Note: the PDK is modified. The flow below ran on ASAP7 with modified .lib files, in which the cells' delays, pin capacitances and power were randomly rescaled. The results are therefore not those of the original ASAP7. The other PDK files (.lef, .gds, wire RC) are unchanged.

**src/rtl/uart_rx_capture_if.sv**
```systemverilog
// uart_rx_capture_if
// Byte delivery channel between the UART receive capture block and the
// debug command decoder. The receiver owns the holding register and the
// consumer acknowledges each byte with rx_ready.
//   rx_byte   captured byte, stable while rx_valid is high
//   rx_valid  holding register full
//   rx_ready  consumer takes the byte on a cycle where rx_valid && rx_ready
interface uart_rx_capture_if;
    logic [7:0] rx_byte;
    logic       rx_valid;
    logic       rx_ready;

    modport master (
        output rx_byte,
        output rx_valid,
        input  rx_ready
    );

    modport slave (
        input  rx_byte,
        input  rx_valid,
        output rx_ready
    );
endinterface

```
**src/rtl/uart_rx_capture.sv**
```systemverilog
// uart_rx_capture
// Receive side of the debugger UART. It takes the raw RX pin from the host,
// oversamples at 16x, samples each bit at its midpoint, checks the stop bit
// and hands validated bytes to the command decoder through a single-entry
// holding register.
//
// Ports:
//   iCE_CLK       system clock, all logic on posedge
//   rst           asynchronous active-high reset
//   RX            raw serial line, idle high, asynchronous to iCE_CLK
//   rx_if         byte channel (master side): rx_byte, rx_valid, rx_ready
//   is_receiving  high whenever the FSM is not in IDLE
//   frame_error   one-cycle pulse, stop bit sampled low
//   overrun       one-cycle pulse, byte completed while holding register full
//   parity_error  (RX_PARITY_EN only) one-cycle pulse, even parity mismatch
//
// Build option: define RX_PARITY_EN for 8E1 frames (adds a PARITY state and
// the parity_error port). Without it the receiver handles 8N1 only.
//
// state     | meaning
// ----------+------------------------------------------------------------
// IDLE      | line idle, waiting for synced RX low
// START     | qualifying the start bit, sampled at its midpoint
// DATA      | shifting in 8 data bits, LSB first
// PARITY    | (RX_PARITY_EN) sampling the even-parity bit
// STOP      | sampling the stop bit, delivering or discarding the byte
// WAIT_IDLE | after a framing error, holding until the line returns high
module uart_rx_capture #(
    parameter int BAUD_RATE    = 9600,
    parameter int SYS_CLK_FREQ = 12000000
) (
    input  logic              iCE_CLK,
    input  logic              rst,
    input  logic              RX,
    uart_rx_capture_if.master rx_if,
    output logic              is_receiving,
    output logic              frame_error,
    output logic              overrun
`ifdef RX_PARITY_EN
    ,
    output logic              parity_error
`endif
);

    localparam int TICK_DIV = SYS_CLK_FREQ / (BAUD_RATE * 16);
    localparam int TICK_W   = (TICK_DIV > 1) ? $clog2(TICK_DIV) : 1;
    localparam logic [TICK_W-1:0] TICK_LAST = TICK_W'(TICK_DIV - 1);

    typedef enum logic [2:0] {
        IDLE,
        START,
        DATA,
        STOP,
        WAIT_IDLE
`ifdef RX_PARITY_EN
        ,
        PARITY
`endif
    } state_t;

    state_t            state, state_nxt;
    logic              rx_meta, rx_sync;
    logic [TICK_W-1:0] tick_cnt;
    logic              tick;
    logic [3:0]        os_cnt;
    logic [2:0]        bit_idx;
    logic [7:0]        shift_reg;
    logic [7:0]        rx_byte_q;
    logic              rx_valid_q;

    logic              half_pt, full_pt;
    logic              os_clr, shift_en, byte_done, frame_err_c;
`ifdef RX_PARITY_EN
    logic              par_bad, par_sample, par_err_c;
`endif

    assign tick         = (tick_cnt == TICK_LAST);
    // Start bit is qualified at its midpoint (8 ticks); after that every
    // 16 ticks lands in the middle of the next bit.
    assign half_pt      = tick && (os_cnt == 4'd7);
    assign full_pt      = tick && (os_cnt == 4'd15);
    assign is_receiving = (state != IDLE);
    assign rx_if.rx_byte  = rx_byte_q;
    assign rx_if.rx_valid = rx_valid_q;

    always_ff @(posedge iCE_CLK or posedge rst) begin
        if (rst) state <= IDLE;
        else     state <= state_nxt;
    end

    always_comb begin
        state_nxt   = state;
        os_clr      = 1'b0;
        shift_en    = 1'b0;
        byte_done   = 1'b0;
        frame_err_c = 1'b0;
`ifdef RX_PARITY_EN
        par_sample  = 1'b0;
        par_err_c   = 1'b0;
`endif
        case (state)
            IDLE: begin
                if (!rx_sync) state_nxt = START;
            end
            START: begin
                if (half_pt) begin
                    os_clr    = 1'b1;
                    state_nxt = rx_sync ? IDLE : DATA;
                end
            end
            DATA: begin
                if (full_pt) begin
                    shift_en = 1'b1;
`ifdef RX_PARITY_EN
                    if (bit_idx == 3'd7) state_nxt = PARITY;
`else
                    if (bit_idx == 3'd7) state_nxt = STOP;
`endif
                end
            end
`ifdef RX_PARITY_EN
            PARITY: begin
                if (full_pt) begin
                    par_sample = 1'b1;
                    state_nxt  = STOP;
                end
            end
`endif
            STOP: begin
                if (full_pt) begin
                    // A low stop bit wins over a parity mismatch.
                    if (!rx_sync) begin
                        frame_err_c = 1'b1;
                        state_nxt   = WAIT_IDLE;
                    end else begin
                        state_nxt = IDLE;
`ifdef RX_PARITY_EN
                        if (par_bad) par_err_c = 1'b1;
                        else         byte_done = 1'b1;
`else
                        byte_done = 1'b1;
`endif
                    end
                end
            end
            WAIT_IDLE: begin
                if (rx_sync) state_nxt = IDLE;
            end
            default: state_nxt = IDLE;
        endcase
    end

    always_ff @(posedge iCE_CLK or posedge rst) begin
        if (rst) begin
            rx_meta     <= 1'b1;
            rx_sync     <= 1'b1;
            tick_cnt    <= '0;
            os_cnt      <= 4'd0;
            bit_idx     <= 3'd0;
            shift_reg   <= 8'h00;
            rx_byte_q   <= 8'h00;
            rx_valid_q  <= 1'b0;
            frame_error <= 1'b0;
            overrun     <= 1'b0;
`ifdef RX_PARITY_EN
            par_bad      <= 1'b0;
            parity_error <= 1'b0;
`endif
        end else begin
            rx_meta <= RX;
            rx_sync <= rx_meta;

            // Holding the divider at zero in IDLE aligns tick phase to the start edge.
            if (state == IDLE || tick) tick_cnt <= '0;
            else                       tick_cnt <= tick_cnt + 1'b1;

            if (state == IDLE || os_clr) os_cnt <= 4'd0;
            else if (tick)               os_cnt <= os_cnt + 4'd1;

            if (state == IDLE) begin
                bit_idx <= 3'd0;
            end else if (shift_en) begin
                shift_reg <= {rx_sync, shift_reg[7:1]};
                bit_idx   <= bit_idx + 3'd1;
            end

            frame_error <= frame_err_c;
            overrun     <= byte_done && rx_valid_q && !rx_if.rx_ready;
`ifdef RX_PARITY_EN
            if (par_sample) par_bad <= ^{shift_reg, rx_sync};
            parity_error <= par_err_c;
`endif

            // A byte completing on the acceptance cycle refills the register
            // directly, so rx_valid stays high.
            if (byte_done && (!rx_valid_q || rx_if.rx_ready)) begin
                rx_byte_q  <= shift_reg;
                rx_valid_q <= 1'b1;
            end else if (rx_valid_q && rx_if.rx_ready) begin
                rx_valid_q <= 1'b0;
            end
        end
    end

endmodule

```
**src/flat_wrapper.sv**
```systemverilog
// flat-port wrapper written by rule: the top's interface ports become plain ports
module uart_rx_capture_flat 
#(
    parameter int BAUD_RATE    = 9600,
    parameter int SYS_CLK_FREQ = 12000000
)
  (iCE_CLK, rst, RX, is_receiving, frame_error, overrun, rx_if_rx_byte, rx_if_rx_valid, rx_if_rx_ready);
  uart_rx_capture_if rx_if_i ();
  input  logic iCE_CLK;
  input  logic rst;
  input  logic RX;
  output logic is_receiving;
  output logic frame_error;
  output logic overrun;
  output wire logic [$bits(rx_if_i.rx_byte)-1:0] rx_if_rx_byte;
  output wire logic [$bits(rx_if_i.rx_valid)-1:0] rx_if_rx_valid;
  input wire logic [$bits(rx_if_i.rx_ready)-1:0] rx_if_rx_ready;
  assign rx_if_rx_byte = rx_if_i.rx_byte;
  assign rx_if_rx_valid = rx_if_i.rx_valid;
  assign rx_if_i.rx_ready = rx_if_rx_ready;
  uart_rx_capture #(.BAUD_RATE(BAUD_RATE), .SYS_CLK_FREQ(SYS_CLK_FREQ)) u_core (.iCE_CLK(iCE_CLK), .rst(rst), .RX(RX), .rx_if(rx_if_i), .is_receiving(is_receiving), .frame_error(frame_error), .overrun(overrun));
endmodule
```
**config.mk**
```make
export PLATFORM = asap7
export DESIGN_NAME = uart_rx_capture_flat
export DESIGN_NICKNAME = d
export VERILOG_FILES = /design/src/rtl/uart_rx_capture_if.sv /design/src/rtl/uart_rx_capture.sv /design/src/flat_wrapper.sv
export SDC_FILE = /design/constraint.sdc
export NUM_CORES = 1
export LEC_CHECK = 0
export ABC_AREA = 1
export BUFFER_PORTS_ARGS = -buffer_cell BUFx2_ASAP7_75t_R
export CAP_MARGIN = 10
export CORE_MARGIN = 1
export CORE_UTILIZATION = 60
export CORNER = TC
export CTS_BUF_LIST = BUFx16f_ASAP7_75t_R
export CTS_CLUSTER_SIZE = 40
export DETAILED_ROUTE_END_ITERATION = 10
export GPL_ROUTABILITY_DRIVEN = 0
export PLACE_DENSITY_LB_ADDON = 0.15
export REMOVE_ABC_BUFFERS = 1
export SETUP_SLACK_MARGIN = 15.0
export SYNTH_ARGS = -nofsm -noshare
export SYNTH_HDL_FRONTEND = slang
export SYNTH_SLANG_ARGS = --single-unit
export TC_NLDM_LIB_FILES = /design/modified/asap7sc7p5t_AO_RVT_TT_nldm_211120.lib /design/modified/asap7sc7p5t_INVBUF_RVT_TT_nldm_220122.lib /design/modified/asap7sc7p5t_OA_RVT_TT_nldm_211120.lib /design/modified/asap7sc7p5t_SIMPLE_RVT_TT_nldm_211120.lib /design/modified/asap7sc7p5t_SEQ_RVT_TT_nldm_220123.lib
```
**constraint.sdc**
```tcl
# times in ps, capacitances in fF
create_clock -name iCE_CLK -period 280 [get_ports iCE_CLK]
set_input_delay 56 -clock iCE_CLK [delete_from_list [all_inputs] [get_ports iCE_CLK]]
set_output_delay 56 -clock iCE_CLK [all_outputs]
set_load 2 [all_outputs]
```
**asap7_excerpts/config.mk**
```make
# Excerpt of asap7/config.mk
# The design's config.mk overrides what is set with ?=.
export DONT_USE_CELLS          = *x1p*_ASAP7* *xp*_ASAP7*
export DONT_USE_CELLS          += SDF* ICG*
export IO_PLACER_H             ?= M4
export IO_PLACER_V             ?= M5
export MIN_ROUTING_LAYER       ?= M2
export MIN_CLK_ROUTING_LAYER   ?= M4
export MAX_ROUTING_LAYER       ?= M7
```
**asap7_excerpts/tech.lef**
```lef
# Excerpt of asap7/lef/asap7_tech_1x_201209.lef
LAYER M2
  TYPE ROUTING ;
  DIRECTION HORIZONTAL ;
  WIDTH 0.018 ;
  PITCH 0.045 0.036 ;
END M2
LAYER M3
  TYPE ROUTING ;
  DIRECTION VERTICAL ;
  PITCH 0.036 ;
  WIDTH 0.018 ;
END M3
LAYER M4
  TYPE ROUTING ;
  DIRECTION HORIZONTAL ;
  PITCH 0.048 ;
  WIDTH 0.024 ;
END M4
LAYER M5
  TYPE ROUTING ;
  DIRECTION VERTICAL ;
  PITCH 0.048 ;
  WIDTH 0.024 ;
END M5
LAYER M6
  TYPE ROUTING ;
  DIRECTION HORIZONTAL ;
  PITCH 0.064 ;
  WIDTH 0.032 ;
END M6
LAYER M7
  TYPE ROUTING ;
  DIRECTION VERTICAL ;
  PITCH 0.064 ;
  WIDTH 0.032 ;
  TYPE ROUTING ;
  DIRECTION VERTICAL ;
END M7
# Excerpt of asap7/lef/asap7sc7p5t_28_R_1x_220121a.lef
SITE asap7sc7p5t
  CLASS CORE ;
  SIZE 0.054 BY 0.270 ;
END asap7sc7p5t
```
**asap7_excerpts/setRC.tcl**
```tcl
# Excerpt of asap7/setRC.tcl
# kohm/um and fF/um, for estimates until the routed wires are extracted.
set_layer_rc -layer M2 -resistance 4.62311E-02 -capacitance 1.84542E-01
set_layer_rc -layer M3 -resistance 3.63251E-02 -capacitance 1.53955E-01
set_layer_rc -layer M4 -resistance 2.03083E-02 -capacitance 1.89434E-01
set_layer_rc -layer M5 -resistance 1.93005E-02 -capacitance 1.71593E-01
set_layer_rc -layer M6 -resistance 1.18619E-02 -capacitance 1.76146E-01
set_layer_rc -layer M7 -resistance 1.25311E-02 -capacitance 1.47030E-01
set_wire_rc -signal -resistance 3.23151E-02 -capacitance 1.73323E-01
set_wire_rc -clock -resistance 5.13971E-02 -capacitance 1.44549E-01
```
**asap7_excerpts/modified/cells.lib**
```liberty
/* modified .lib (not the original values) */
/* An excerpt, not the whole library; the values are the modified ones that the flow read. Cells:
   for some kinds of gate, the type with the most total area after synthesis of the first run. It
   also covers part of the worst setup path after synthesis of the first run. Some of that path's
   arcs have their delay table, with only the index points near the path's slews and loads. Further
   tables are examples, with their first few index points only. Units and nominal conditions, the
   same in each file, are given once. Other cells, attributes and tables are omitted. */
/* /design/modified/asap7sc7p5t_AO_RVT_TT_nldm_211120.lib (modified) */
library (asap7sc7p5t_AO_RVT_TT_nldm_211120) {
  delay_model : table_lookup;
  capacitive_load_unit (1,ff);
  leakage_power_unit : "1pW";
  time_unit : "1ps";
  voltage_unit : "1V";
  input_threshold_pct_fall : 50;
  input_threshold_pct_rise : 50;
  nom_voltage : 0.7;
  output_threshold_pct_fall : 50;
  output_threshold_pct_rise : 50;
  slew_lower_threshold_pct_fall : 10;
  slew_lower_threshold_pct_rise : 10;
  slew_upper_threshold_pct_fall : 90;
  slew_upper_threshold_pct_rise : 90;
  lu_table_template (delay_template_7x7_x1) {
    variable_1 : input_net_transition;
    variable_2 : total_output_net_capacitance;
  }
  cell (AO21x1_ASAP7_75t_R) {
    area : 0.08748;
    leakage_power () {
      value : 112.84;
    }
    pin (Y) {
      direction : output;
      function : "(A1 * A2) + (B)";
      timing () {
        related_pin : "A1";
        timing_sense : positive_unate;
        timing_type : combinational;
        cell_rise (delay_template_7x7_x1) {
          index_1 ("5, 10, 20");
          index_2 ("0.72, 1.44, 2.88");
          values ( \
            "15.8188, 18.9236, 24.5654", \
            "16.8699, 19.9732, 25.6098", \
            "18.8007, 21.9073, 27.5553" \
          );
        }
      }
    }
    pin (A1) {
      direction : input;
      capacitance : 0.511543;
      rise_capacitance : 0.511543;
      fall_capacitance : 0.503681;
    }
    pin (A2) {
      direction : input;
      capacitance : 0.524418;
      rise_capacitance : 0.524418;
      fall_capacitance : 0.524041;
    }
    pin (B) {
      direction : input;
      capacitance : 0.525078;
      rise_capacitance : 0.519349;
      fall_capacitance : 0.525078;
    }
  }
}
/* /design/modified/asap7sc7p5t_INVBUF_RVT_TT_nldm_220122.lib (modified) */
library (asap7sc7p5t_INVBUF_RVT_TT_nldm_211120) {
  lu_table_template (delay_template_7x7_x1) {
    variable_1 : input_net_transition;
    variable_2 : total_output_net_capacitance;
  }
  cell (BUFx12f_ASAP7_75t_R) {
    area : 0.26244;
    leakage_power () {
      value : 908.585;
    }
    pin (Y) {
      direction : output;
      function : "A";
      timing () {
        related_pin : "A";
        timing_sense : positive_unate;
        timing_type : combinational;
        cell_rise (delay_template_7x7_x1) {
          index_1 ("10, 20");
          index_2 ("5.76, 11.52, 23.04");
          values ( \
            "18.3179, 21.1108, 25.9724", \
            "21.8095, 24.589, 29.4541" \
          );
        }
      }
    }
    pin (A) {
      direction : input;
      capacitance : 2.08516;
      rise_capacitance : 2.08516;
      fall_capacitance : 2.08385;
    }
  }
  cell (INVx1_ASAP7_75t_R) {
    area : 0.04374;
    leakage_power () {
      value : 40.4155;
    }
    pin (Y) {
      direction : output;
      function : "!A";
    }
    pin (A) {
      direction : input;
      capacitance : 0.632327;
      rise_capacitance : 0.632327;
      fall_capacitance : 0.63204;
    }
  }
  cell (INVx2_ASAP7_75t_R) {
    area : 0.05832;
    pin (Y) {
      direction : output;
      function : "!A";
      timing () {
        related_pin : "A";
        timing_sense : negative_unate;
        timing_type : combinational;
        cell_fall (delay_template_7x7_x1) {
          index_1 ("10, 20, 40");
          index_2 ("1.44, 2.88, 5.76");
          values ( \
            "4.75132, 6.39559, 9.43098", \
            "6.23681, 8.43531, 11.7694", \
            "8.18987, 11.2286, 15.7505" \
          );
        }
      }
    }
    pin (A) {
      direction : input;
      capacitance : 1.21667;
      rise_capacitance : 1.21667;
      fall_capacitance : 1.21544;
    }
  }
}
/* /design/modified/asap7sc7p5t_OA_RVT_TT_nldm_211120.lib (modified) */
library (asap7sc7p5t_OA_RVT_TT_nldm_211120) {
  lu_table_template (delay_template_7x7_x1) {
    variable_1 : input_net_transition;
    variable_2 : total_output_net_capacitance;
  }
  cell (OAI21x1_ASAP7_75t_R) {
    area : 0.11664;
    leakage_power () {
      value : 189.115;
    }
    pin (Y) {
      direction : output;
      function : "(!A1 * !A2) + (!B)";
      timing () {
        related_pin : "A1";
        timing_sense : negative_unate;
        timing_type : combinational;
        cell_rise (delay_template_7x7_x1) {
          index_1 ("5, 10");
          index_2 ("0.72, 1.44, 2.88");
          values ( \
            "8.88518, 11.336, 16.2", \
            "10.1898, 12.6652, 17.5599" \
          );
        }
      }
    }
    pin (A1) {
      direction : input;
      capacitance : 0.956664;
      rise_capacitance : 0.956664;
      fall_capacitance : 0.943463;
    }
    pin (A2) {
      direction : input;
      capacitance : 0.819147;
      rise_capacitance : 0.819147;
      fall_capacitance : 0.819083;
    }
    pin (B) {
      direction : input;
      capacitance : 1.07559;
      rise_capacitance : 1.07375;
      fall_capacitance : 1.07559;
    }
  }
}
/* /design/modified/asap7sc7p5t_SIMPLE_RVT_TT_nldm_211120.lib (modified) */
library (asap7sc7p5t_SIMPLE_RVT_TT_nldm_211120) {
  lu_table_template (delay_template_7x7_x1) {
    variable_1 : input_net_transition;
    variable_2 : total_output_net_capacitance;
  }
  power_lut_template (power_template_7x7_x1) {
    variable_1 : input_transition_time;
    variable_2 : total_output_net_capacitance;
  }
  cell (AND3x1_ASAP7_75t_R) {
    area : 0.08748;
    leakage_power () {
      value : 117.889;
    }
    pin (Y) {
      direction : output;
      function : "(A * B * C)";
      timing () {
        related_pin : "A";
        timing_sense : positive_unate;
        timing_type : combinational;
        cell_rise (delay_template_7x7_x1) {
          index_1 ("5, 10, 20");
          index_2 ("0.72, 1.44, 2.88");
          values ( \
            "15.3322, 17.9799, 22.5079", \
            "16.2393, 18.9201, 23.3961", \
            "18.2456, 20.8493, 25.3694" \
          );
        }
      }
    }
    pin (A) {
      direction : input;
      capacitance : 0.55437;
      rise_capacitance : 0.553756;
      fall_capacitance : 0.55437;
    }
    pin (B) {
      direction : input;
      capacitance : 0.519834;
      rise_capacitance : 0.519834;
      fall_capacitance : 0.508635;
    }
    pin (C) {
      direction : input;
      capacitance : 0.519153;
      rise_capacitance : 0.519153;
      fall_capacitance : 0.50692;
    }
  }
  cell (NAND2x1_ASAP7_75t_R) {
    area : 0.08748;
    leakage_power () {
      value : 90.3231;
    }
    pin (Y) {
      direction : output;
      function : "(!A) + (!B)";
      internal_power () {
        related_pin : "B";
        rise_power (power_template_7x7_x1) {
          index_1 ("5, 10, 20");
          index_2 ("0.72, 1.44");
          values ( \
            "0.27727, 0.288299", \
            "0.266362, 0.275003", \
            "0.255571, 0.262146" \
          );
        }
      }
    }
    pin (A) {
      direction : input;
      capacitance : 0.871361;
      rise_capacitance : 0.871361;
      fall_capacitance : 0.839494;
    }
    pin (B) {
      direction : input;
      capacitance : 0.871491;
      rise_capacitance : 0.870182;
      fall_capacitance : 0.871491;
    }
  }
  cell (NAND2x2_ASAP7_75t_R) {
    area : 0.1458;
    pin (Y) {
      direction : output;
      function : "(!A) + (!B)";
      timing () {
        related_pin : "B";
        timing_sense : negative_unate;
        timing_type : combinational;
        cell_rise (delay_template_7x7_x1) {
          index_1 ("5, 10, 20");
          index_2 ("1.44, 2.88, 5.76, 11.52");
          values ( \
            "5.64858, 7.68075, 11.6037, 19.2331", \
            "6.7947, 8.80816, 12.6868, 20.3409", \
            "8.87753, 11.1667, 15.0489, 22.6697" \
          );
        }
      }
    }
    pin (A) {
      direction : input;
      capacitance : 1.6914;
      rise_capacitance : 1.6914;
      fall_capacitance : 1.62584;
    }
    pin (B) {
      direction : input;
      capacitance : 1.79478;
      rise_capacitance : 1.79356;
      fall_capacitance : 1.79478;
    }
  }
  cell (NOR2x1_ASAP7_75t_R) {
    area : 0.08748;
    leakage_power () {
      value : 65.6502;
    }
    pin (Y) {
      direction : output;
      function : "(!A * !B)";
      internal_power () {
        related_pin : "B";
        rise_power (power_template_7x7_x1) {
          index_1 ("5, 10");
          index_2 ("0.72, 1.44, 2.88");
          values ( \
            "0.348964, 0.355803, 0.360717", \
            "0.3379, 0.348424, 0.351343" \
          );
        }
      }
    }
    pin (A) {
      direction : input;
      capacitance : 0.901224;
      rise_capacitance : 0.867369;
      fall_capacitance : 0.901224;
    }
    pin (B) {
      direction : input;
      capacitance : 0.915462;
      rise_capacitance : 0.915462;
      fall_capacitance : 0.913239;
    }
  }
  cell (NOR2x2_ASAP7_75t_R) {
    area : 0.1458;
    pin (Y) {
      direction : output;
      function : "(!A * !B)";
      timing () {
        related_pin : "B";
        timing_sense : negative_unate;
        timing_type : combinational;
        cell_fall (delay_template_7x7_x1) {
          index_1 ("10, 20");
          index_2 ("1.44, 2.88, 5.76, 11.52");
          values ( \
            "6.42185, 8.14072, 11.5503, 18.1869", \
            "8.26266, 10.4615, 14.0116, 20.6067" \
          );
        }
      }
    }
    pin (A) {
      direction : input;
      capacitance : 1.73771;
      rise_capacitance : 1.67638;
      fall_capacitance : 1.73771;
    }
    pin (B) {
      direction : input;
      capacitance : 1.84575;
      rise_capacitance : 1.84575;
      fall_capacitance : 1.83917;
    }
  }
  cell (OR3x1_ASAP7_75t_R) {
    area : 0.08748;
    leakage_power () {
      value : 128.422;
    }
    pin (Y) {
      direction : output;
      function : "(A) + (B) + (C)";
      timing () {
        related_pin : "A";
        timing_sense : positive_unate;
        timing_type : combinational;
        cell_fall (delay_template_7x7_x1) {
          index_1 ("5, 10");
          index_2 ("0.72, 1.44, 2.88");
          values ( \
            "22.6563, 25.8196, 31.0467", \
            "23.5713, 26.7355, 31.946" \
          );
        }
      }
    }
    pin (A) {
      direction : input;
      capacitance : 0.520528;
      rise_capacitance : 0.520528;
      fall_capacitance : 0.518683;
    }
    pin (B) {
      direction : input;
      capacitance : 0.486695;
      rise_capacitance : 0.476734;
      fall_capacitance : 0.486695;
    }
    pin (C) {
      direction : input;
      capacitance : 0.486946;
      rise_capacitance : 0.476056;
      fall_capacitance : 0.486946;
    }
  }
  cell (TIEHIx1_ASAP7_75t_R) {
    area : 0.04374;
    leakage_power () {
      value : 0.911906;
    }
    pin (H) {
      direction : output;
      function : "1";
    }
  }
  cell (XOR2x2_ASAP7_75t_R) {
    area : 0.16038;
    leakage_power () {
      value : 325.441;
    }
    pin (Y) {
      direction : output;
      function : "(A * !B) + (!A * B)";
      timing () {
        related_pin : "A";
        timing_sense : positive_unate;
        timing_type : combinational;
        when : "!B";
        cell_rise (delay_template_7x7_x1) {
          index_1 ("5, 10, 20");
          index_2 ("1.44, 2.88");
          values ( \
            "17.47, 20.4328", \
            "18.3848, 21.3456", \
            "20.0812, 23.0282" \
          );
        }
      }
    }
    pin (A) {
      direction : input;
      capacitance : 0.884004;
      rise_capacitance : 0.805581;
      fall_capacitance : 0.884004;
    }
    pin (B) {
      direction : input;
      capacitance : 0.93315;
      rise_capacitance : 0.93315;
      fall_capacitance : 0.925764;
    }
  }
}
/* /design/modified/asap7sc7p5t_SEQ_RVT_TT_nldm_220123.lib (modified) */
library (asap7sc7p5t_SEQ_RVT_TT_nldm_220123) {
  lu_table_template (delay_template_7x7) {
    variable_1 : input_net_transition;
    variable_2 : total_output_net_capacitance;
  }
  power_lut_template (passive_power_template_7x1) {
    variable_1 : input_transition_time;
  }
  cell (DFFASRHQNx1_ASAP7_75t_R) {
    area : 0.37908;
    leakage_power () {
      value : 213.531;
    }
    pin (QN) {
      direction : output;
      function : "IQN";
      timing () {
        related_pin : "CLK";
        timing_sense : non_unate;
        timing_type : rising_edge;
        cell_rise (delay_template_7x7) {
          index_1 ("5, 10");
          index_2 ("1.44, 2.88, 5.76");
          values ( \
            "37.2719, 42.9011, 52.2117", \
            "38.4091, 44.0421, 53.3533" \
          );
        }
      }
    }
    pin (CLK) {
      direction : input;
      capacitance : 0.314771;
      rise_capacitance : 0.314771;
      fall_capacitance : 0.313545;
      internal_power () {
        when : "(!D * !RESETN * !SETN * !QN)";
        rise_power (passive_power_template_7x1) {
          index_1 ("5, 10");
          values ( \
            "0.304396, 0.301083" \
          );
        }
      }
    }
    pin (D) {
      direction : input;
      capacitance : 0.381942;
      rise_capacitance : 0.381942;
      fall_capacitance : 0.379953;
    }
    pin (RESETN) {
      direction : input;
      capacitance : 0.503057;
      rise_capacitance : 0.503057;
      fall_capacitance : 0.50138;
    }
    pin (SETN) {
      direction : input;
      capacitance : 0.734026;
      rise_capacitance : 0.732523;
      fall_capacitance : 0.734026;
    }
    ff (IQN,IQNN) {
      clear : "!SETN";
      clocked_on : "CLK";
      next_state : "!D";
      preset : "!RESETN";
    }
  }
}
```
(results with the modified .lib)
Yosys cells after proc, flatten, opt, wreduce, memory -nomap -nowiden:

Cells that the tools add are included.
Widths: inputs -> output; s select.

* bitwise operators: 1
* reductions and logical operators: 18
* mux-type cells: 26
* add/sub/neg operators: 3
* eq/ne operators: 14

Operator list (number)
* $mux 3: 9
* $pmux 3 s5: 1
* $mux 1: 12
* $ne 2x1->1 const B: 5
* $mux 4: 2
* $add 7x1->7 const B: 1
* $eq 7x7->1 const B: 1
* $mux 7: 1
* $eq 3x2->1 const B: 2
* $eq 3x3->1 const B: 2
* $logic_and 1x1->1: 6
* $reduce_and 6->1: 1
* $reduce_bool 2->1: 3
* $add 4x1->4 const B: 1
* $eq 4x3->1 const B: 1
* $eq 4x4->1 const B: 1
* $add 3x1->3 const B: 1
* $eq 3x1->1 const B: 1
* $logic_not 3->1: 1
* $logic_or 1x1->1: 3
* $reduce_bool 3->1: 1
* $logic_not 1->1: 2
* $mux 2: 1
* $ne 2x2->1 const B: 1
* 2 further kinds: 2

* input bits: 4
* word-level logic and storage cells: 73
* output and inout bits: 12
* flip-flop bits (word level): 38

Longest topological paths before layout:

Gate-level depths: netlist of the first run.

* depth after elaboration: 6
* depth in mapped cells: 10

Least setup slack after synthesis of the first run:

No wires, ideal clock.

* path kind: flip-flop to flip-flop
* start point: register u_core.tick_cnt[2]
* end point: register u_core.bit_idx[2]
* data arrival time: 154.9 ps
* buffers on the path: 1
* period minus slack after synthesis: 167.2 ps
* setup slack: 112.8 ps
* setup time: 12.2 ps
* required time: 267.8 ps
* cell stages (with the launch flop): 11
* cell sequence: DFFASRHQNx1 > INVx2 > NAND2x2 > NOR2x2 > NAND2x2 > NOR2x2 > NAND2x2 > BUFx12f > INVx2 > OR3x1 > NAND2x1

* word-level cells in the longest chain between the ends: 5

Ends and longest elaborated chain
* from (decl): line uart_rx_capture.sv:63 `logic [TICK_W-1:0] tick_cnt;`
* from (signal assigned): line uart_rx_capture.sv:175 `else tick_cnt <= tick_cnt + 1'b1;`
* $eq 7x7->1: line uart_rx_capture.sv:77 `assign tick = (tick_cnt == TICK_LAST);`
* $logic_and 1x1->1: line uart_rx_capture.sv:81 `assign full_pt = tick && (os_cnt == 4'd15);`
* $mux 1: line uart_rx_capture.sv:112 `if (full_pt) begin`
* $mux 1: line uart_rx_capture.sv:101 `case (state)`
* $reduce_bool 2->1 (no source line)
* to (signal assigned): line uart_rx_capture.sv:184 `bit_idx <= bit_idx + 3'd1;`
* to (decl): line uart_rx_capture.sv:66 `logic [2:0] bit_idx;`

No other way between the ends.
A chain may end at the register's enable or synchronous reset.

Final worst setup path of the first run:

* start point: register u_core.state[1]
* end point: output is_receiving

* word-level cells in the longest chain between the ends: 1

Ends and longest elaborated chain
* from (decl): line uart_rx_capture.sv:61 `state_t state, state_nxt;`
* from (signal assigned): line uart_rx_capture.sv:88 `else state <= state_nxt;`
* $reduce_bool 3->1: line uart_rx_capture.sv:82 `assign is_receiving = (state != IDLE);`
* to (decl): line flat_wrapper.sv:12 `output logic is_receiving;`

No other way between the ends.

Use of the excerpt's cells after synthesis of the first run:

Cells by type
* DFFASRHQNx1: number 38, area of all instances 14.405 um^2
* NAND2x1: number 32, area of all instances 2.799 um^2
* NOR2x1: number 32, area of all instances 2.799 um^2
* OAI21x1: number 16, area of all instances 1.866 um^2
* INVx1: number 40, area of all instances 1.750 um^2
* AO21x1: number 11, area of all instances 0.962 um^2
* AND3x1: number 7, area of all instances 0.612 um^2
* NAND2x2: number 4, area of all instances 0.583 um^2
* NOR2x2: number 4, area of all instances 0.583 um^2
* BUFx12f: number 2, area of all instances 0.525 um^2
* OR3x1: number 4, area of all instances 0.350 um^2
* XOR2x2: number 2, area of all instances 0.321 um^2
* INVx2: number 5, area of all instances 0.292 um^2
* TIEHIx1: number 1, area of all instances 0.044 um^2
* types not in the excerpt (7): number 17, area of all instances 2.129 um^2
* all cells: number 215, area of all instances 30.020 um^2

Worst setup path after synthesis of the first run, arc by arc:

No wires, ideal clock.

* path kind: flip-flop to flip-flop
* launch clock arrival: 0.0 ps

Arc by arc
* DFFASRHQNx1: timing arc CLK -> QN, edges rise -> rise, input slew 0.0 ps, load 3.82 fF, cell delay 44.8 ps, output arrival 44.8 ps
* INVx2: timing arc A -> Y, edges rise -> fall, input slew 31.1 ps, load 1.63 fF, cell delay 7.7 ps, output arrival 52.5 ps
* NAND2x2: timing arc A -> Y, edges fall -> rise, input slew 8.2 ps, load 3.19 fF, cell delay 9.9 ps, output arrival 62.4 ps
* NOR2x2: timing arc B -> Y, edges rise -> fall, input slew 13.7 ps, load 1.79 fF, cell delay 7.6 ps, output arrival 70.0 ps
* NAND2x2: timing arc B -> Y, edges fall -> rise, input slew 9.8 ps, load 3.90 fF, cell delay 10.1 ps, output arrival 80.1 ps
* NOR2x2: timing arc B -> Y, edges rise -> fall, input slew 15.8 ps, load 3.72 fF, cell delay 10.5 ps, output arrival 90.6 ps
* NAND2x2: timing arc B -> Y, edges fall -> rise, input slew 15.3 ps, load 2.65 fF, cell delay 9.7 ps, output arrival 100.3 ps
* BUFx12f: timing arc A -> Y, edges rise -> rise, input slew 13.7 ps, load 9.46 fF, cell delay 21.4 ps, output arrival 121.7 ps
* INVx2: timing arc A -> Y, edges rise -> fall, input slew 13.4 ps, load 0.52 fF, cell delay 4.1 ps, output arrival 125.8 ps
* OR3x1: timing arc A -> Y, edges fall -> fall, input slew 3.5 ps, load 0.87 fF, cell delay 23.1 ps, output arrival 148.9 ps
* NAND2x1: timing arc B -> Y, edges fall -> rise, input slew 11.5 ps, load 0.38 fF, cell delay 6.1 ps, output arrival 154.9 ps

* data arrival time: 154.9 ps
* required time: 267.8 ps
* setup slack: 112.8 ps

(results with the modified .lib)
==> results.sh, run 1 <==
export IMPL_p_per_area_nw_per_um2=8600
export IMPL_dp_hpwl_um=317
export IMPL_layout_common_cells="INVx1, DFFASRHQNx1, TIEHIx1"
export IMPL_grt_pass1_vias=1626
export IMPL_max_stage_delay_ps=47
export IMPL_r2r_cells=9
export IMPL_p_leak_uw=0.0235
export IMPL_cts_root_buf="BUFx16f"
export IMPL_drive_gt1_frac=0.154
export IMPL_timing_fmax_mhz=4650
export IMPL_route_detailed_drc=0
export IMPL_firstDrtPassIters=2
export IMPL_synth_comb_area_leader="simple AND/OR/NAND/NOR gates"
export IMPL_grt_max_degree=31
export IMPL_synth_warnings=1
export IMPL_crit_fanout=5
export IMPL_synth_fa_ha_area_frac=0
export IMPL_cp_cell_sequence="NAND2x1 -> NOR2x1 -> INVx2 -> BUFx2"
export IMPL_clk_latency_ps=42
export IMPL_fin_skew_ps=2.18
export IMPL_place_ws_ps=102
export IMPL_rsz0062_at_grt="false"
export IMPL_portBuffers=15
export IMPL_core_area_um2=47.4
export IMPL_ys_ff_latch=38
export IMPL_grt_overflow=0
export IMPL_die_h_um=9.07
export IMPL_syn_inst=215
export IMPL_dieArea_um2=82.3
export IMPL_cts_buffers_inserted=5
export IMPL_cp_end_kind="output port"
export IMPL_hold_path_class="input pin to register"
export IMPL_worst_pin_slew_ps=123
export IMPL_worst_hold_path_num_cells=1
export IMPL_relSlewSlack=0.615
export IMPL_nFillCells=238
export IMPL_wl_per_cell_um=1.28
export IMPL_hold_viol=0
export IMPL_peakVddDrop_uv=2890
export IMPL_stdcell_count=322
export IMPL_synthArstFlopShare=1.00
export IMPL_clk_path_buf_depth=2
export IMPL_routed_wl_um=411
export IMPL_cts_resized=0
export IMPL_hold_buffers=0
export IMPL_ant_nets=0
export IMPL_path_clk_slew_ps=10
export IMPL_synth_simple_gate_area_frac=0.298
export IMPL_final_common_cell="INVx1"
export IMPL_cts_htree_levels=2
export IMPL_initialDrtViolationCount=12
export IMPL_maxCapViolations=0
export IMPL_setup_viol=0
export IMPL_grt_pass1_wl_um=715
export IMPL_die_x_um=9.07
export IMPL_synth_compound_area_frac=0.119
export IMPL_syn_area_um2=30.0
export IMPL_final_setup_tns_ps=0
export IMPL_cts_tree="done"
export IMPL_fin_hold_ws_ps=22.1
export IMPL_required_ps=224
export IMPL_maxSlewViolCount=0
export IMPL_cp_slowest_cell="DFFASRHQNx1"
export IMPL_placed_cells=314
export IMPL_cts_sinks=38
export IMPL_start_util=0.634
export IMPL_cp_arrival_ps=159
export IMPL_yosys_most_used_dff="DFFASRHQNx1"
export IMPL_fin_crit_sh=0.768
export IMPL_cp_num_buf_inv=2
export IMPL_ys_seq_area_frac=0.480
export IMPL_vias=1769
export IMPL_synth_xor_area_share=0.0107
export IMPL_start_kind="register"
export IMPL_outcome="complete, no violations"
export IMPL_rows=25
export IMPL_cpLargestDelayFamily="flip-flops"
export IMPL_fin_crit_ps=215
export IMPL_areaGrowthSynthToFinish_pct=17.7
export IMPL_nets=275
export IMPL_diodes=0
export IMPL_routed_via_density=5.49
export IMPL_postCtsSetupRepairBufs=0
export IMPL_num_io_pins=16
export IMPL_ys_types=21
export IMPL_grtUsageTotal=0.0704
export IMPL_avgSynthCellArea_um2=0.140
export IMPL_setup_ws_ps=65.0
export IMPL_crit_type="register to output port"
export IMPL_crit_cells=4
final cells by class:
class	instances	area (um^2)	area share
Clock buffer	5	1.60	0.0454
Clock inverter	3	0.146	0.00413
Inverter	45	2.04	0.0578
Multi-Input combinational cell	127	12.8	0.363
Sequential cell	38	14.4	0.408
Tap cell	50	1.46	0.0413
Tie cell	38	1.66	0.0470
Timing Repair Buffer	16	1.18	0.0334
worst reg2reg max path, stage delays in order, from the launching register on:
cell         delay, ps
DFFASRHQNx1         48
INVx2                8
NAND2x2             10
NOR2x2               8
NAND2x2             10
NOR2x2              11
NAND2x2             27
NOR2x1              23
AND2x2              17
NOR2x1               6
Yosys cell counts, types with 3 or more instances:
cell / count / share of area
INVx1: 40 / 0.058
DFFASRHQNx1: 38 / 0.48
NAND2x1: 32 / 0.093
NOR2x1: 32 / 0.093
OAI21x1: 16 / 0.062
AO21x1: 11 / 0.032
AND3x1: 7 / 0.020
INVx2: 5 / 0.0097
NAND2x2: 4 / 0.019
NAND3x1: 4 / 0.021
NOR2x2: 4 / 0.019
OR3x1: 4 / 0.012
AND2x2: 3 / 0.0087
AOI21x1: 3 / 0.012
through the flow:
step / total power (uW) / instance area [um^2] / utilization
detailed placement: 134 / 33.6 / 0.709
finish: 304 / 35.3 / 0.746
global route: 312 / 35.3 / 0.746
global placement: 134 / 33.6 / 0.709
floorplan: 131 / 30.9 / -
CTS: 305 / 35.3 / 0.746
power breakdown:
| part | switching [uW] | total, uW | internal [uW] |
|---|---|---|---|
| sequential | 1.78 | 120 | 119 |
| combinational | 7.86 | 12.2 | 4.32 |
| clock | 50.6 | 171 | 121 |
| total | 60.3 | 304 | 243 |
final timing paths:
check                                         from            endpoint  slack [ps]
worst min register to register      u_core.rx_meta      u_core.rx_sync          31
worst min-delay path                            RX      u_core.rx_meta          22
worst max-delay path               u_core.state[1]        is_receiving          65
max in group asynchronous                      rst    u_core.os_cnt[2]         157
worst max register to register  u_core.tick_cnt[2]   u_core.bit_idx[1]         100
min in group asynchronous                      rst  u_core.tick_cnt[3]          53
layer usage:
layer | share of wire | GRT usage | routed length, um | vias to the layer above
M7 | 0 | 0 | 0 | -
M6 | 0 | 0 | 0 | 0
M5 | 0.027 | 0.0254 | 11 | 0
M4 | 0.088 | 0.0253 | 36 | 11
M3 | 0.50 | 0.137 | 207 | 78
M2 | 0.38 | 0.157 | 156 | 961
M1 | - | - | - | 719
logic make-up (layout without fill, tap and decap cells):
group | Yosys count | count (layout)
buffers and inverters | 49 | 69
AOI/OAI and AO/OA | 33 | 33
and+or+nand+nor | 92 | 92
DFF | 38 | 38
xor gates and xnor gates | 2 | 2
other | 1 | 38
Power figures use the tool's default switching activity.
==> inputs of run 2 (changes only) <==
CORE_UTILIZATION = 54   (was 60)
clock period = 195 ps   (was 280 ps; I/O delays follow)
(results with the modified .lib)
==> run 2 against run 1 <==
Net effect: cell area up 3.6%; sequential share of layout area down 1.4 points; hold slack worse by 18 ps; global-route usage down 0.51 points; critical path type is now register to register.
==> results.sh, run 2 (synthesized netlist as in run 1, its figures left out) <==
export IMPL_timing_fmax_mhz=5780
export IMPL_start_kind="register"
export IMPL_power_total_uw=437
export IMPL_p_int_uw=350
export IMPL_crit_fanout=10
export IMPL_core_area_um2=53.9
export IMPL_rows=27
export IMPL_peakVddDrop_uv=4350
export IMPL_final_common_cell="INVx1"
export IMPL_grt_overflow=0
export IMPL_rsz0062_at_grt="false"
export IMPL_combinationalPowerShare=0.040
export IMPL_grt_max_degree=26
export IMPL_die_x_um=9.46
export IMPL_firstDrtPassIters=2
export IMPL_routed_via_density=5.48
export IMPL_seqPwrFrac=0.395
export IMPL_post_dp_cell_area_um2=33.7
export IMPL_portBuffers=15
export IMPL_cp_end_kind="register"
export IMPL_num_io_pins=16
export IMPL_dieArea_um2=89.4
export IMPL_cts_htree_levels=2
export IMPL_p_per_area_nw_per_um2=11900
export IMPL_crit_path_start="u_core.state[2]"
export IMPL_fin_crit_ps=173
export IMPL_maxSlewViolCount=0
export IMPL_switching_power_uw=87.5
export IMPL_maxCapViolations=0
export IMPL_outcome="complete, no violations"
export IMPL_vias=1848
export IMPL_final_setup_tns_ps=0
export IMPL_layout_common_cells="INVx1, DFFASRHQNx1, TIEHIx1"
export IMPL_hold_viol=0
export IMPL_post_route_util=0.679
export IMPL_cts_buffers_inserted=5
export IMPL_setup_ws_ps=22.0
export IMPL_cp_arrival_ps=203
export IMPL_fin_skew_ps=2.48
export IMPL_clk_path_buf_depth=2
export IMPL_areaGrowthSynthToFinish_pct=22.0
export IMPL_clk_latency_ps=42
export IMPL_crit_type="register to register"
export IMPL_worst_pin_slew_ps=60.9
export IMPL_setup_viol=0
export IMPL_hold_path_class="input pin to register"
export IMPL_r2r_start="u_core.state[2]"
export IMPL_cts_sinks=38
export IMPL_relSlewSlack=0.810
export IMPL_path_clk_slew_ps=10
export IMPL_initialDrtViolationCount=13
export IMPL_required_ps=225
export IMPL_fin_area_um2=36.6
export IMPL_fin_crit_sh=0.887
export IMPL_cts_root_buf="BUFx16f"
export IMPL_pwr_share_clk=0.565
export IMPL_wl_per_cell_um=1.32
export IMPL_grt_pass1_vias=1696
export IMPL_cts_tree="done"
export IMPL_dp_hpwl_um=315
export IMPL_routed_wl_um=444
export IMPL_drive_gt1_frac=0.187
export IMPL_route_detailed_drc=0
export IMPL_grt_pass1_wl_um=734
export IMPL_start_util=0.557
export IMPL_place_ws_ps=18.8
export IMPL_p_leak_uw=0.0262
export IMPL_diodes=0
export IMPL_nets=286
export IMPL_die_h_um=9.46
export IMPL_swShare=0.200
export IMPL_ant_nets=0
export IMPL_grtUsageTotal=0.0654
export IMPL_hp_start="RX"
-- run 2: metrics by stage --
step           instances  hold slack (ps)
2_1_floorplan        248             29.2
3_3_place_gp         318             29.3
3_5_place_dp         318             29.7
4_1_cts              331             4.16
5_1_grt              337             3.50
6_report             337             4.44
-- run 2: final cells by class --
type | instances | area, um^2
multi-input cells | 129 | 13.1
clock buffers | 5 | 1.60
fillers | 313 | 17.3
tie cells | 38 | 1.66
inverters | 45 | 2.06
flip-flops and latches | 38 | 14.4
well taps | 54 | 1.57
repair buffers | 25 | 2.04
clock inverters | 3 | 0.146
-- run 2: per-layer routing --
layer	track usage	up-vias	routed length (um)
M7	0	-	0
M6	0	0	0
M5	0.0246	0	12
M4	0.0259	14	35
M3	0.129	65	225
M2	0.141	1026	170
M1	-	743	-
-- run 2: final timing paths --
check / to / slack (ps) / depth (start not counted)
worst max-delay path: u_core.bit_idx[2] / 22 / 6
worst min-delay path: u_core.rx_meta / 4 / 1
worst max register to register: u_core.bit_idx[2] / 22 / 6
worst min register to register: u_core.rx_sync / 30 / 1
max in group asynchronous: u_core.frame_error / 109 / 3
min in group asynchronous: u_core.tick_cnt[2] / 19 / 2
-- run 2: power groups by stage --
stage                     combinational (uW)  sequential, uW  clock, uW
final                                   17.3             173        247
after global routing                    19.0             173        257
after CTS                               17.3             173        249
after detailed placement                17.3             176          0
after global placement                  17.2             176          0
after floorplan                         12.2             175          0
-- run 2: what timing repair did --
| item | in CTS | in global routing |
|---|---|---|
| cloned | 0 | 2 |
| hold buffers | 0 | 0 |
| pin swaps | 2 | 3 |
| resized for setup | 2 | 4 |
| setup buffers | 5 | 4 |
| endpoints found under the setup margin | 1 | 11 |
-- run 2: worst max-delay path: stages (launching register included) --
cell and delay, ps:
DFFASRHQNx1 42, BUFx3 24, NAND2x1 8, NOR2x1 21, NAND2x1 26, OR3x1 31
NAND2x1 8
